===== src/rtl/pc_sequencer.sv =====
// pc_sequencer: program-counter sequencer for a multi-cycle MIPS-like core.
//
// Each instruction takes one FETCH cycle (waiting for imem_ack) and at least
// one EXEC cycle. In EXEC the control inputs select the next pc. A jr to a
// misaligned target freezes the sequencer in HALT until reset.
//
// Ports:
//   clk          in   single clock, rising edge
//   rst_n        in   asynchronous active-low reset
//   ext_imm      in   [31:0] sign-extended branch immediate
//   jump_target  in   [25:0] j/jal target field
//   reg_target   in   [31:0] rs value for jr
//   branch       in   beq-class branch
//   alu_zero     in   ALU zero flag (branch taken when branch & alu_zero)
//   jump         in   j/jal
//   jr           in   jr
//   stall        in   hold pc in EXEC this cycle
//   imem_ack     in   instruction memory has the instruction for pc
//   pc           out  [31:0] current program counter
//   pc_plus4     out  [31:0] pc + 4 (combinational, jal link value)
//   imem_req     out  fetch request for address pc
//   instr_valid  out  instruction executing; controls sampled this cycle
//   halted       out  sticky misaligned-jr fault
//   state_dbg    out  [1:0] FSM state (0 FETCH, 1 EXEC, 2 HALT)
//
// Handshake: in FETCH imem_req is held high until a cycle with imem_ack=1;
// that cycle completes the fetch and the next cycle is EXEC. imem_ack seen in
// any other state has no effect.
module pc_sequencer #(
  parameter logic [31:0] RESET_PC = 32'h0000_0000
) (
  input  logic        clk,
  input  logic        rst_n,
  input  logic [31:0] ext_imm,
  input  logic [25:0] jump_target,
  input  logic [31:0] reg_target,
  input  logic        branch,
  input  logic        alu_zero,
  input  logic        jump,
  input  logic        jr,
  input  logic        stall,
  input  logic        imem_ack,
  output logic [31:0] pc,
  output logic [31:0] pc_plus4,
  output logic        imem_req,
  output logic        instr_valid,
  output logic        halted,
  output logic [1:0]  state_dbg
);

  typedef enum logic [1:0] {
    FETCH = 2'd0,
    EXEC  = 2'd1,
    HALT  = 2'd2
  } state_t;

  state_t      state;
  logic [31:0] next_pc;
  logic        jr_misaligned;

  assign pc_plus4  = pc + 32'd4;
  assign state_dbg = state;

  assign jr_misaligned = jr && (reg_target[1:0] != 2'b00);

  // jr beats jump beats taken branch beats fall-through; all adds wrap.
  always_comb begin
    next_pc = pc_plus4;
    if (jr) begin
      next_pc = reg_target;
    end else if (jump) begin
      next_pc = {pc_plus4[31:28], jump_target, 2'b00};
    end else if (branch && alu_zero) begin
      next_pc = pc_plus4 + {ext_imm[29:0], 2'b00};
    end
  end

  // imem_req / instr_valid / halted are registered alongside the state so
  // they always match it; the reset value of imem_req reflects FETCH.
  always_ff @(posedge clk or negedge rst_n) begin
    if (!rst_n) begin
      state       <= FETCH;
      pc          <= RESET_PC;
      imem_req    <= 1'b1;
      instr_valid <= 1'b0;
      halted      <= 1'b0;
    end else begin
      case (state)
        FETCH: begin
          if (imem_ack) begin
            state       <= EXEC;
            imem_req    <= 1'b0;
            instr_valid <= 1'b1;
          end
        end
        EXEC: begin
          if (!stall) begin
            if (jr_misaligned) begin
              // pc stays on the faulting instruction for inspection.
              state       <= HALT;
              instr_valid <= 1'b0;
              halted      <= 1'b1;
            end else begin
              pc          <= next_pc;
              state       <= FETCH;
              imem_req    <= 1'b1;
              instr_valid <= 1'b0;
            end
          end
        end
        HALT: begin
          imem_req    <= 1'b0;
          instr_valid <= 1'b0;
          halted      <= 1'b1;
        end
        default: begin
          state       <= HALT;
          imem_req    <= 1'b0;
          instr_valid <= 1'b0;
          halted      <= 1'b1;
        end
      endcase
    end
  end

endmodule


===== config.mk =====
export PLATFORM = ihp-sg13g2
export DESIGN_NAME = pc_sequencer
export DESIGN_NICKNAME = d
export VERILOG_FILES = /design/src/rtl/pc_sequencer.sv
export SDC_FILE = /design/constraint.sdc
export NUM_CORES = 1
export LEC_CHECK = 0
export BUFFER_PORTS_ARGS = -buffer_cell sg13g2_buf_2
export CAP_MARGIN = 10
export CORE_ASPECT_RATIO = 1.4
export CORE_MARGIN = 20
export CORE_UTILIZATION = 52
export CTS_BUF_LIST = sg13g2_buf_8
export DETAILED_ROUTE_END_ITERATION = 7
export HOLD_SLACK_MARGIN = 0.08
export PLACE_DENSITY = 0.84
export SYNTH_ARGS = -nofsm -noshare
export SYNTH_HDL_FRONTEND = slang
export SYNTH_SLANG_ARGS = --single-unit

===== constraint.sdc =====
create_clock -name clk -period 3.4 [get_ports clk]
set_input_delay 1.02 -clock clk [delete_from_list [all_inputs] [get_ports clk]]
set_output_delay 1.02 -clock clk [all_outputs]
set_load 0.005 [all_outputs]

==> summary.md, run 1 <==
| Metric | Value |
|---|---|
| # rows | 43 |
| Fin crit share | 1.07 |
| Crit path buffers/inverters | 4 |
| Mean post-synth cell area | 11.2 sq um |
| Slowest-stage cell, CP | or4_1 |
| Crit path launch type | input port |
| Critical path endpoint category | register |
| WP depth | 22 |
| Main synth FF type | dfrbpq_1 |
| Final Non-Filler Cells | 1,214 |
| I/O Pins | 167 |
| Critical-path maximum fanout | 5 |
| MaxCap Viol Count | 0 |
| WL/cell | about 24 um |
| Synth-to-layout area growth | 27.1% |
| IO Port Bufs | 164 |
| GRT Total Usage | 0.120 |
| Fmax | 274 MHz |
| Hold path cells | 1 |
| Worst-margin pin slew | 285 ps |
| Post-detailed-route DRC marker count | 0 |
| Wirelength, routed | between 20,000 and 30,000 um |
| Syn nets | 1,013 |
| Outcome | finished with violations |
| Largest net degree at the start of global routing | 9 |
| Net count, final | 1,311 |
| Post-route minimum period | between 3000 and 4000 ps |
| Die Ht | 206 um |
| Slew Viols, Final | 0 |
| CTS tree | done |
| Antenna cells | 0 |
| Max IR drop VDD | 0.00215 V |
| Total grt overflow | 0 |
| Critical path data required time | about 3500 ps |
| # hold bufs at CTS | 0 |
| DIE AREA | 32,600 sq um |
| Post-route ant nets | 0 |
| Clk sink count | 37 |
| Relative slew slack | 0.886 |
| Vias in the first global route | 6,882 |
| Max incr delay on CP | 220 ps |
| Worst min path class | reg2reg |
| Leak | 0.454 uW |
| Sequential fraction of the synthesis area | 0.178 |
| Post-synth top area cell | dfrbpq_1 |
| Share of post-route cells with drive strength above 1 | 0.198 |
| Initial DRC count | 727 |
| Most frequent cell after synthesis | o21ai_1 |
| Via/cell ratio | approximately 6.2 |
| Total power divided by cell area | 87.0 nW/um^2 |
| Final number of hold-violating endpoints | 0 |
| Max Root-Sink Buffers | 2 |
| Clock Skew | 4.81 ps |
| Fill count | 1,070 |
| Detail Placement HPWL | 23,500 um |
| Drt pass-1 iters | 5 |
| Family with the most delay on the worst path | compound AO/OA/AOI/OAI gates |
| Clk root buf | buf_8 |
| DR vias | approximately 7,500 |
| Gp weighted congestion | around 0.6 |
| Max-fanout violation count | 0 |
| FF-to-FF path depth | 22 |
| Cell chain of the critical path | buf_16 -> o21ai_1 -> buf_2 -> nand2_2 -> o21ai_1 -> nor3_2 -> a21o_1 -> a221oi_1 -> buf_2 -> o21ai_1 -> a221oi_1 -> a21o_2 -> a21oi_2 -> nor3_2 -> buf_1 -> nor2_2 -> a21o_1 -> a221oi_1 -> nand2b_1 -> a22oi_1 -> or4_1 -> nand4_1 |
| Clk slew on worst S/H paths | 30 ps |
| Die width | 158 um |
| Crit path kind | in2reg |
| Worst EP arrival | 3700 ps |
| Synth Warn # | 1 |
| Synth unique cells | 39 |
| #FFs+latches synth | 37 |
| Synthesized area | 10,200 sq um |
| First-pass GRT wire length | 45,400 um |
| Tapcell Cnt | 0 |
| H-tree levels | 3 |
| Dpl cells | 1,159 |
| Syn Inst Count | 915 |
| Fin worst setup slack | -248 ps |
| Synth cell count leaders | o21ai_1, nand2_1, nor2_1 |
| Initial antenna violation count | 0 |
| Starting Density | 0.532 |
| Failing checks | negative setup slack |
| Post-synth top area share | 0.178 |
| Core box area | between 15,000 and 20,000 sq um |
| Total CTS buffers | 9 |
| Final core utilization | 0.676 |
| RSZ-0062 raised after global routing | yes |
| Largest cells by area after synthesis | dfrbpq_1, o21ai_1, xnor2_1 |
| Final setup fails | 8 |
| Clock latency at the later pin of the worst-skew pair | 170 ps |
-- metal layers --
metal | global-route usage | vias to the layer above | routed length, um
Metal1 | - | 3730 | -
Metal2 | 0.335 | 3333 | 15300
Metal3 | 0.159 | 464 | 11600
Metal4 | 0.0109 | 0 | 2820
Metal5 | 0 | - | 0
-- cells by family (layout without fill, tap and decap cells) --
kind of cell / Yosys count / after routing / synth area share
AOI/OAI and AO/OA: 266 / 266 / 0.256
buffers and inverters: 137 / 436 / 0.112
and+or+nand+nor: 385 / 385 / 0.324
muxes: 8 / 8 / 0.0142
xor gates and xnor gates: 82 / 82 / 0.117
DFF: 37 / 37 / 0.178
-- timing repair --
item | 4_1_cts | 5_1_grt
endpoints found under the setup margin | 5 | 19
hold endpoints to repair | 0 | 0
resized for setup | 20 | 26
pin swaps | 34 | 44
setup buffers | 40 | 18
-- stage by stage --
| step | hold slack (ps) | setup TNS (ps) | setup WS, ps | total power, uW | cell area [sq um] |
|---|---|---|---|---|---|
| global placement | 275 | -1270 | -322 | 784 | 12100 |
| finish | 289 | -1090 | -248 | 1130 | 13000 |
| detailed placement | 285 | -1680 | -381 | 789 | 12100 |
| floorplan | 271 | 0 | 52.6 | 702 | 10200 |
| global route | 305 | -2780 | -407 | 1170 | 13000 |
| CTS | 293 | -126 | -51.9 | 1120 | 12800 |
-- layout by cell type, fill, tap and decap left out, types with 5 or more instances in the layout --
master	n
a21o_1	17
a21oi_1	78
a21oi_2	9
a221oi_1	16
a22oi_1	19
and2_1	20
and3_1	10
buf_1	192
buf_2	173
buf_4	5
buf_8	12
dfrbpq_1	37
inv_1	46
mux2_1	8
nand2_1	116
nand2b_1	15
nand3_1	28
nand3b_1	10
nand4_1	19
nor2_1	94
nor2_2	13
nor3_1	13
nor3_2	5
nor4_2	5
o21ai_1	125
or2_1	10
xnor2_1	63
xor2_1	19
-- sequential cells by signal (all words and copies together) (netlist names) --
name         count
pc              32
instr_valid      1
halted           1
imem_req         1
state_dbg        2
-- final cells by class --
class	count	area, sq um	share of cell area
Clock inverter	3	16.3	0.00126
Timing Repair Buffer	376	3240	0.250
Inverter	48	274	0.0211
Multi-Input combinational cell	741	7420	0.572
Sequential cell	37	1810	0.140
Clock buffer	9	212	0.0164
-- final timing paths --
path,from,end,slack [ps]
setup / recovery,ext_imm[1],pc[29],-250
hold / removal,pc[0],pc[0],290
setup reg to reg,pc[6],pc[31],100
hold reg to reg,pc[0],pc[0],290
max in group asynchronous,rst_n,pc[15],1620
min in group asynchronous,rst_n,instr_valid,1030
-- report_power, final --
part	total (uW)	internal [uW]	switching, uW
clock	318	197	121
sequential	575	575	0
combinational	235	106	129
total	1130	878	250
Note: power is estimated with default switching activity, not from simulation.
==> inputs of run 2 (changes only) <==
Settings changed: CELL_PAD_IN_SITES_DETAIL_PLACEMENT set to 1, CELL_PAD_IN_SITES_GLOBAL_PLACEMENT set to 2, CORE_UTILIZATION 52 to 29, PLACE_DENSITY 0.84 to 0.83.
==> run 2 against run 1 <==
- the flow still finishes with violations (negative setup slack)
- clock skew barely moved
- design area rose by 1.2%
- via count fell by 3.0%
- largest power group unchanged
==> summary.md, run 2 (same netlist as run 1, synthesis figures left out) <==
| Metric | Value |
|---|---|
| Vias in the first global route | 7,308 |
| Crit path buffers/inverters | 6 |
| Detail Placement HPWL | 27,800 um |
| Top reg by flops | pc |
| Tapcell Cnt | 0 |
| Leak | approximately 1.3 uW |
| Fin crit share | 1.06 |
| Clk sink count | 37 |
| Initial antenna violation count | 0 |
| Clk slew on worst S/H paths | 30 ps |
| FF-to-FF path depth | 24 |
| Critical path data required time | 3440 ps |
| # rows | 58 |
| Post-route ant nets | 0 |
| Largest register FFs | 32 |
| Fin worst setup slack | -216 ps |
| First-pass GRT wire length | 51,700 um |
| Largest net degree at the start of global routing | 9 |
| Total CTS buffers | 9 |
| DR vias | 7,301 |
| P_int | 880 uW |
| Via/cell ratio | 5.92 |
| Total power | 1160 uW |
| Relative slew slack | 0.856 |
| Final setup fails | 7 |
| Max-fanout violation count | 0 |
| Antenna cells | 0 |
| Core box area | 34,700 sq um |
| Footprint of the multi-input gates | 7420 sq um |
| Critical path endpoint category | register |
| Hold Path End | pc[0] |
| Clk root buf | buf_8 |
| R2R Path End | pc[31] |
| Failing checks | negative setup slack |
| Net Sw Frac | 0.239 |
| Drt pass-1 iters | 4 |
| Crit path kind | in2reg |
| Worst R2R Start | pc[3] |
| Switching power | 277 uW |
| Final core utilization | 0.378 |
| Clock Skew | ~4.4 ps |
| Outcome | finished with violations |
| Max incr delay on CP | ~200 ps |
| IO Port Bufs | 164 |
| WL/cell | 27.7 um |
| Worst min path class | reg2reg |
| Most frequent cells in the layout | buf_1, buf_2, o21ai_1, nand2_1, nor2_1 |
| Crit path launch type | input port |
| CP dominant cell by count | o21ai_1 |
| Initial DRC count | roughly 420 |
| CP startpoint | ext_imm[1] |
| Wirelength, routed | 34,100 um |
| H-tree levels | 3 |
| Total grt overflow | 0 |
| Total power divided by cell area | 88.2 nW/um^2 |
| Reg2reg setup slack | 80 ps |
| Worst-margin pin slew | 360 ps |
| DIE AREA | approximately 52,000 sq um |
| Slew Viols, Final | 0 |
| Post-route minimum period | 3620 ps |
| Storage cell area | about 1800 sq um |
| Power share of the clock group | 0.297 |
| Critical-path maximum fanout | 5 |
| Die width | 199 um |
| Hold path cells | 1 |
| Worst EP arrival | 3650 ps |
| MaxCap Viol Count | 0 |
| RSZ-0062 raised after global routing | yes |
| Fill count | 2,772 |
| Clock latency at the later pin of the worst-skew pair | 180 ps |
| Starting Density | 0.294 |
| Leading cell type in the layout, fill and taps excluded | buf_1 |
| WP depth | 25 |
| I/O Pins | between 150 and 200 |
| GRT Total Usage | 0.0858 |
| Hold_sp | pc[0] |
| Fmax | 277 MHz |
| Gp weighted congestion | 0.540 |
| CTS tree | done |
| Slowest-stage cell, CP | nor4_2 |
| Sequential power share | 0.496 |
| Synth-to-layout area growth | 28.6% |
| Final number of hold-violating endpoints | 0 |
| Net count, final | ~1,300 |
| Max IR drop VDD | 0.00328 V |
| Final TNS setup | -973 ps |
| Family with the most delay on the worst path | compound AO/OA/AOI/OAI gates |
| Die Ht | 262 um |
| Post-detailed-route DRC marker count | 0 |
| Max Root-Sink Buffers | 2 |
| Share of post-route cells with drive strength above 1 | 0.205 |
| Combinational group share of total power | 0.207 |
run 2: metrics by stage:
step / setup WS (ps) / hold slack, ps / area (sq um) / cells
global route: -464 / 310 / 13100 / 1233
detailed placement: -477 / 286 / 12200 / 1164
global placement: -426 / 282 / 12200 / 1164
finish: -216 / 289 / 13100 / 1233
floorplan: 52.6 / 271 / 10200 / 915
CTS: -155 / 295 / 12900 / 1220
run 2: power by group through the flow:
stage / registers [uW] / logic, uW / clock network (uW)
6_report: 575 / 239 / 344
5_1_grt: 574 / 265 / 371
4_1_cts: 575 / 234 / 351
3_5_place_dp: 580 / 219 / 0
3_3_place_gp: 580 / 215 / 0
2_1_floorplan: 581 / 121 / 0
run 2: worst max-delay path by stage:
| stage | end |
|---|---|
| floorplan | pc[29] |
| CTS | pc[29] |
| finish | pc[29] |
| detailed placement | pc[29] |
| global route | pc[31] |
| global placement | pc[31] |
run 2: metal layers:
metal / GRT usage / part of all wire / vias to the layer above / routed length [um]
Metal1: - / - / 3776 / -
Metal2: 0.238 / 0.58 / 3380 / 19800
Metal5: 0 / 0 / - / 0
Metal4: 0.00102 / 0.027 / 0 / 921
Metal3: 0.118 / 0.39 / 145 / 13300
run 2: layout make-up:
cell class,count,share of cell area
clock buffer,9,0.0162
clock inverter,3,0.00124
inverter,48,0.0209
multi-input combinational,741,0.565
sequential,37,0.138
timing repair buffer,395,0.258
run 2: timing repair:
item,CTS,global route
resized for setup,19,32
hold buffers,0,0
gates cloned,0,0
endpoints found under the setup margin,8,16
setup buffers,45,21
pin swaps,44,43
==> inputs of run 3 (changes only) <==
Settings changed: ABC_AREA set to 1, CORE_UTILIZATION 29 to 26, PLACE_DENSITY 0.83 to 0.84.
==> run 3 against run 2 <==
- the run still ends with negative setup slack unresolved
- die area decreased by 21%
- maximum frequency decreased by 16%
- first-iteration DRC count decreased by 17%
- sequential power increased by 59%
- clock power increased by 4%
- core utilization increased by 4.6 points
- final cell count decreased by 12%
- critical path type is now reg2out
- critical endpoint is now pc_plus4[15]
- highest routed layer unchanged
==> summary.md, run 3 <==
| Metric | Value |
|---|---|
| Initial DRC count | 345 |
| Die width | 178 um |
| Crit path kind | reg2out |
| Total power divided by cell area | between 300 and 400 nW/um^2 |
| Slew Viols, Final | 0 |
| Main synth FF type | dfrbpq_1 |
| Detail Placement HPWL | 20,600 um |
| Top reg by flops | pc |
| First-pass GRT wire length | 44,300 um |
| Most frequent cell after synthesis | nand2_1 |
| Via/cell ratio | around 5.4 |
| Family with the most delay on the worst path | buffers and inverters |
| Crit path buffers/inverters | 26 |
| Max incr delay on CP | 190 ps |
| Total CTS buffers | 9 |
| Antenna cells | 0 |
| Combinational group share of total power | 0.667 |
| Fill count | 2,151 |
| WL/cell | 27.3 um |
| Clk sink count | 37 |
| RSZ-0062 raised after global routing | yes |
| Sequential fraction of the synthesis area | 0.263 |
| Synth unique cells | 28 |
| CTS tree | done |
| Metal2 Use GR | 0.266 |
| Total grt overflow | 0 |
| Die Ht | about 230 um |
| Relative slew slack | 0.878 |
| Hold_sp | pc[0] |
| Share of post-route cells with drive strength above 1 | 0.286 |
| Drt pass-1 iters | 4 |
| Critical path endpoint category | output pin |
| Worst EP arrival | around 3300 ps |
| Metal3 track demand over resource | 0.128 |
| Final number of hold-violating endpoints | 0 |
| Syn nets | between 700 and 800 |
| Hold Path End | pc[0] |
| CP dominant cell by count | buf_1 |
| GRT Total Usage | 0.0973 |
| Crit path launch type | register |
| Clock Skew | 5.64 ps |
| Net Sw Frac | 0.415 |
| Clk root buf | buf_8 |
| Critical-path maximum fanout | 2 |
| Core box area | 25,900 sq um |
| DR vias | 5,857 |
| Critical path data required time | 2380 ps |
| Slowest-stage cell, CP | dfrbpq_1 |
| Clock latency at the later pin of the worst-skew pair | 180 ps |
| Worst min path class | reg2reg |
| Final Non-Filler Cells | about 1,100 |
| H-tree levels | 3 |
| Post-route ant nets | 0 |
| IO Port Bufs | 164 |
| Starting Density | 0.265 |
| Most frequent cells in the layout | buf_1, buf_2, inv_1, nand2_1, o21ai_1 |
| Synthesized area | 6890 sq um |
| P_int | 2240 uW |
| Gr busiest metal | Metal2 |
| I/O Pins | 167 |
| FF-to-FF path depth | 50 |
| Wirelength, routed | about 30,000 um |
| Post-detailed-route DRC marker count | 0 |
| Largest net degree at the start of global routing | 9 |
| Post-synth top area share | 0.263 |
| Syn Inst Count | 627 |
| Hold path cells | 2 |
| Vias in the first global route | around 6,000 |
| Leak | 0.864 uW |
| Largest cells by area after synthesis | dfrbpq_1, nand2_1, a21oi_1 |
| Tapcell Cnt | 0 |
| Sequential power share | 0.239 |
| Net count, final | approximately 1,200 |
| Leading cell type in the layout, fill and taps excluded | buf_1 |
| Post-synth top area cell | dfrbpq_1 |
| Synth Warn # | 1 |
| MaxCap Viol Count | 0 |
| Final core utilization | 0.424 |
| Gp weighted congestion | around 0.55 |
| Worst R2R Start | pc[3] |
| Fin crit share | 1.27 |
| Largest register FFs | 32 |
| Switching power | 1590 uW |
| Max IR drop VDD | 0.00790 V |
| Final TNS setup | -10,190 ps |
| # rows | 50 |
| Pre-CTS WS | -374 ps |
| Synth-to-layout area growth | 59.8% |
| Total power | roughly 3800 uW |
| Final setup fails | 27 |
| Outcome | finished with violations |
| Metal4 Use GR | 0.0119 |
| Worst-margin pin slew | 307 ps |
| Fin worst setup slack | -910 ps |
| Max Root-Sink Buffers | 2 |
| Post-route minimum period | ~4300 ps |
| Dpl cells | 909 |
| Synth cell count leaders | nand2_1, inv_1, a21oi_1 |
| DIE AREA | 41,300 sq um |
| Failing checks | negative setup slack |
| Reg2reg setup slack | -720 ps |
| Initial antenna violation count | 0 |
| Fmax | 232 MHz |
| #FFs+latches synth | 37 |
| Max-fanout violation count | 0 |
| Clk slew on worst S/H paths | around 30 ps |
| Power share of the clock group | 0.093 |
| Mean post-synth cell area | 11.0 sq um |
| WP depth | 34 |
| R2R Path End | pc[31] |
==> run 3: metal layers <==
metal / wire length (um) / part of all wire / vias to the layer above
Metal3: 11100 / 0.37 / 176
Metal4: 1430 / 0.048 / 0
Metal2: 17200 / 0.58 / 2697
Metal1: - / - / 2984
Metal5: 0 / 0 / -
==> run 3: repair_timing <==
item	4_1_cts	5_1_grt
setup buffers	208	118
setup endpoints to repair	14	32
hold buffers	0	0
gates cloned	0	0
pin swaps	12	37
resized for setup	29	75
==> run 3: stage by stage <==
step	hold slack, ps	cell area (sq um)
floorplan	261	6890
global placement	267	9230
detailed placement	273	9230
CTS	282	10900
global route	302	11000
finish	279	11000
==> run 3: area by class of cell <==
class | instances | area, sq um | share of cell area
Multi-Input combinational cell | 461 | 4530 | 0.411
Timing Repair Buffer | 468 | 3810 | 0.346
Sequential cell | 37 | 1810 | 0.165
Inverter | 106 | 608 | 0.0552
Clock buffer | 9 | 212 | 0.0193
Clock inverter | 7 | 38.1 | 0.00346
==> run 3: worst max path at each step <==
| stage | start | endpoint | slack (ps) |
|---|---|---|---|
| floorplan | pc[2] | pc_plus4[31] | -200 |
| global placement | ext_imm[0] | pc[31] | -310 |
| detailed placement | ext_imm[0] | pc[31] | -370 |
| CTS | pc[4] | pc_plus4[31] | -480 |
| global route | pc[3] | pc_plus4[15] | -1150 |
| finish | pc[3] | pc_plus4[15] | -910 |
==> run 3: power by group through the flow <==
stage	Combinational (uW)	Clock (uW)	Sequential [uW]
2_1_floorplan	915	0	919
3_3_place_gp	1680	0	910
3_5_place_dp	1720	0	915
4_1_cts	2350	362	912
5_1_grt	2870	382	934
6_report	2550	357	916
==> run 3: worst register-to-register path: cells and delay by family, from the launching register on <==
kind / cells / stage delay, ps
flip-flops: 1 / 190
buffers and inverters: 17 / 1270
AND/OR/NAND/NOR: 32 / 2470
XOR/XNOR: 1 / 110
==> run 3: logic make-up after synthesis <==
logic type / share of synthesized area
DFF: 0.263
buffers and inverters: 0.113
and+or+nand+nor: 0.317
AOI/OAI and AO/OA: 0.233
xor gates and xnor gates: 0.0738
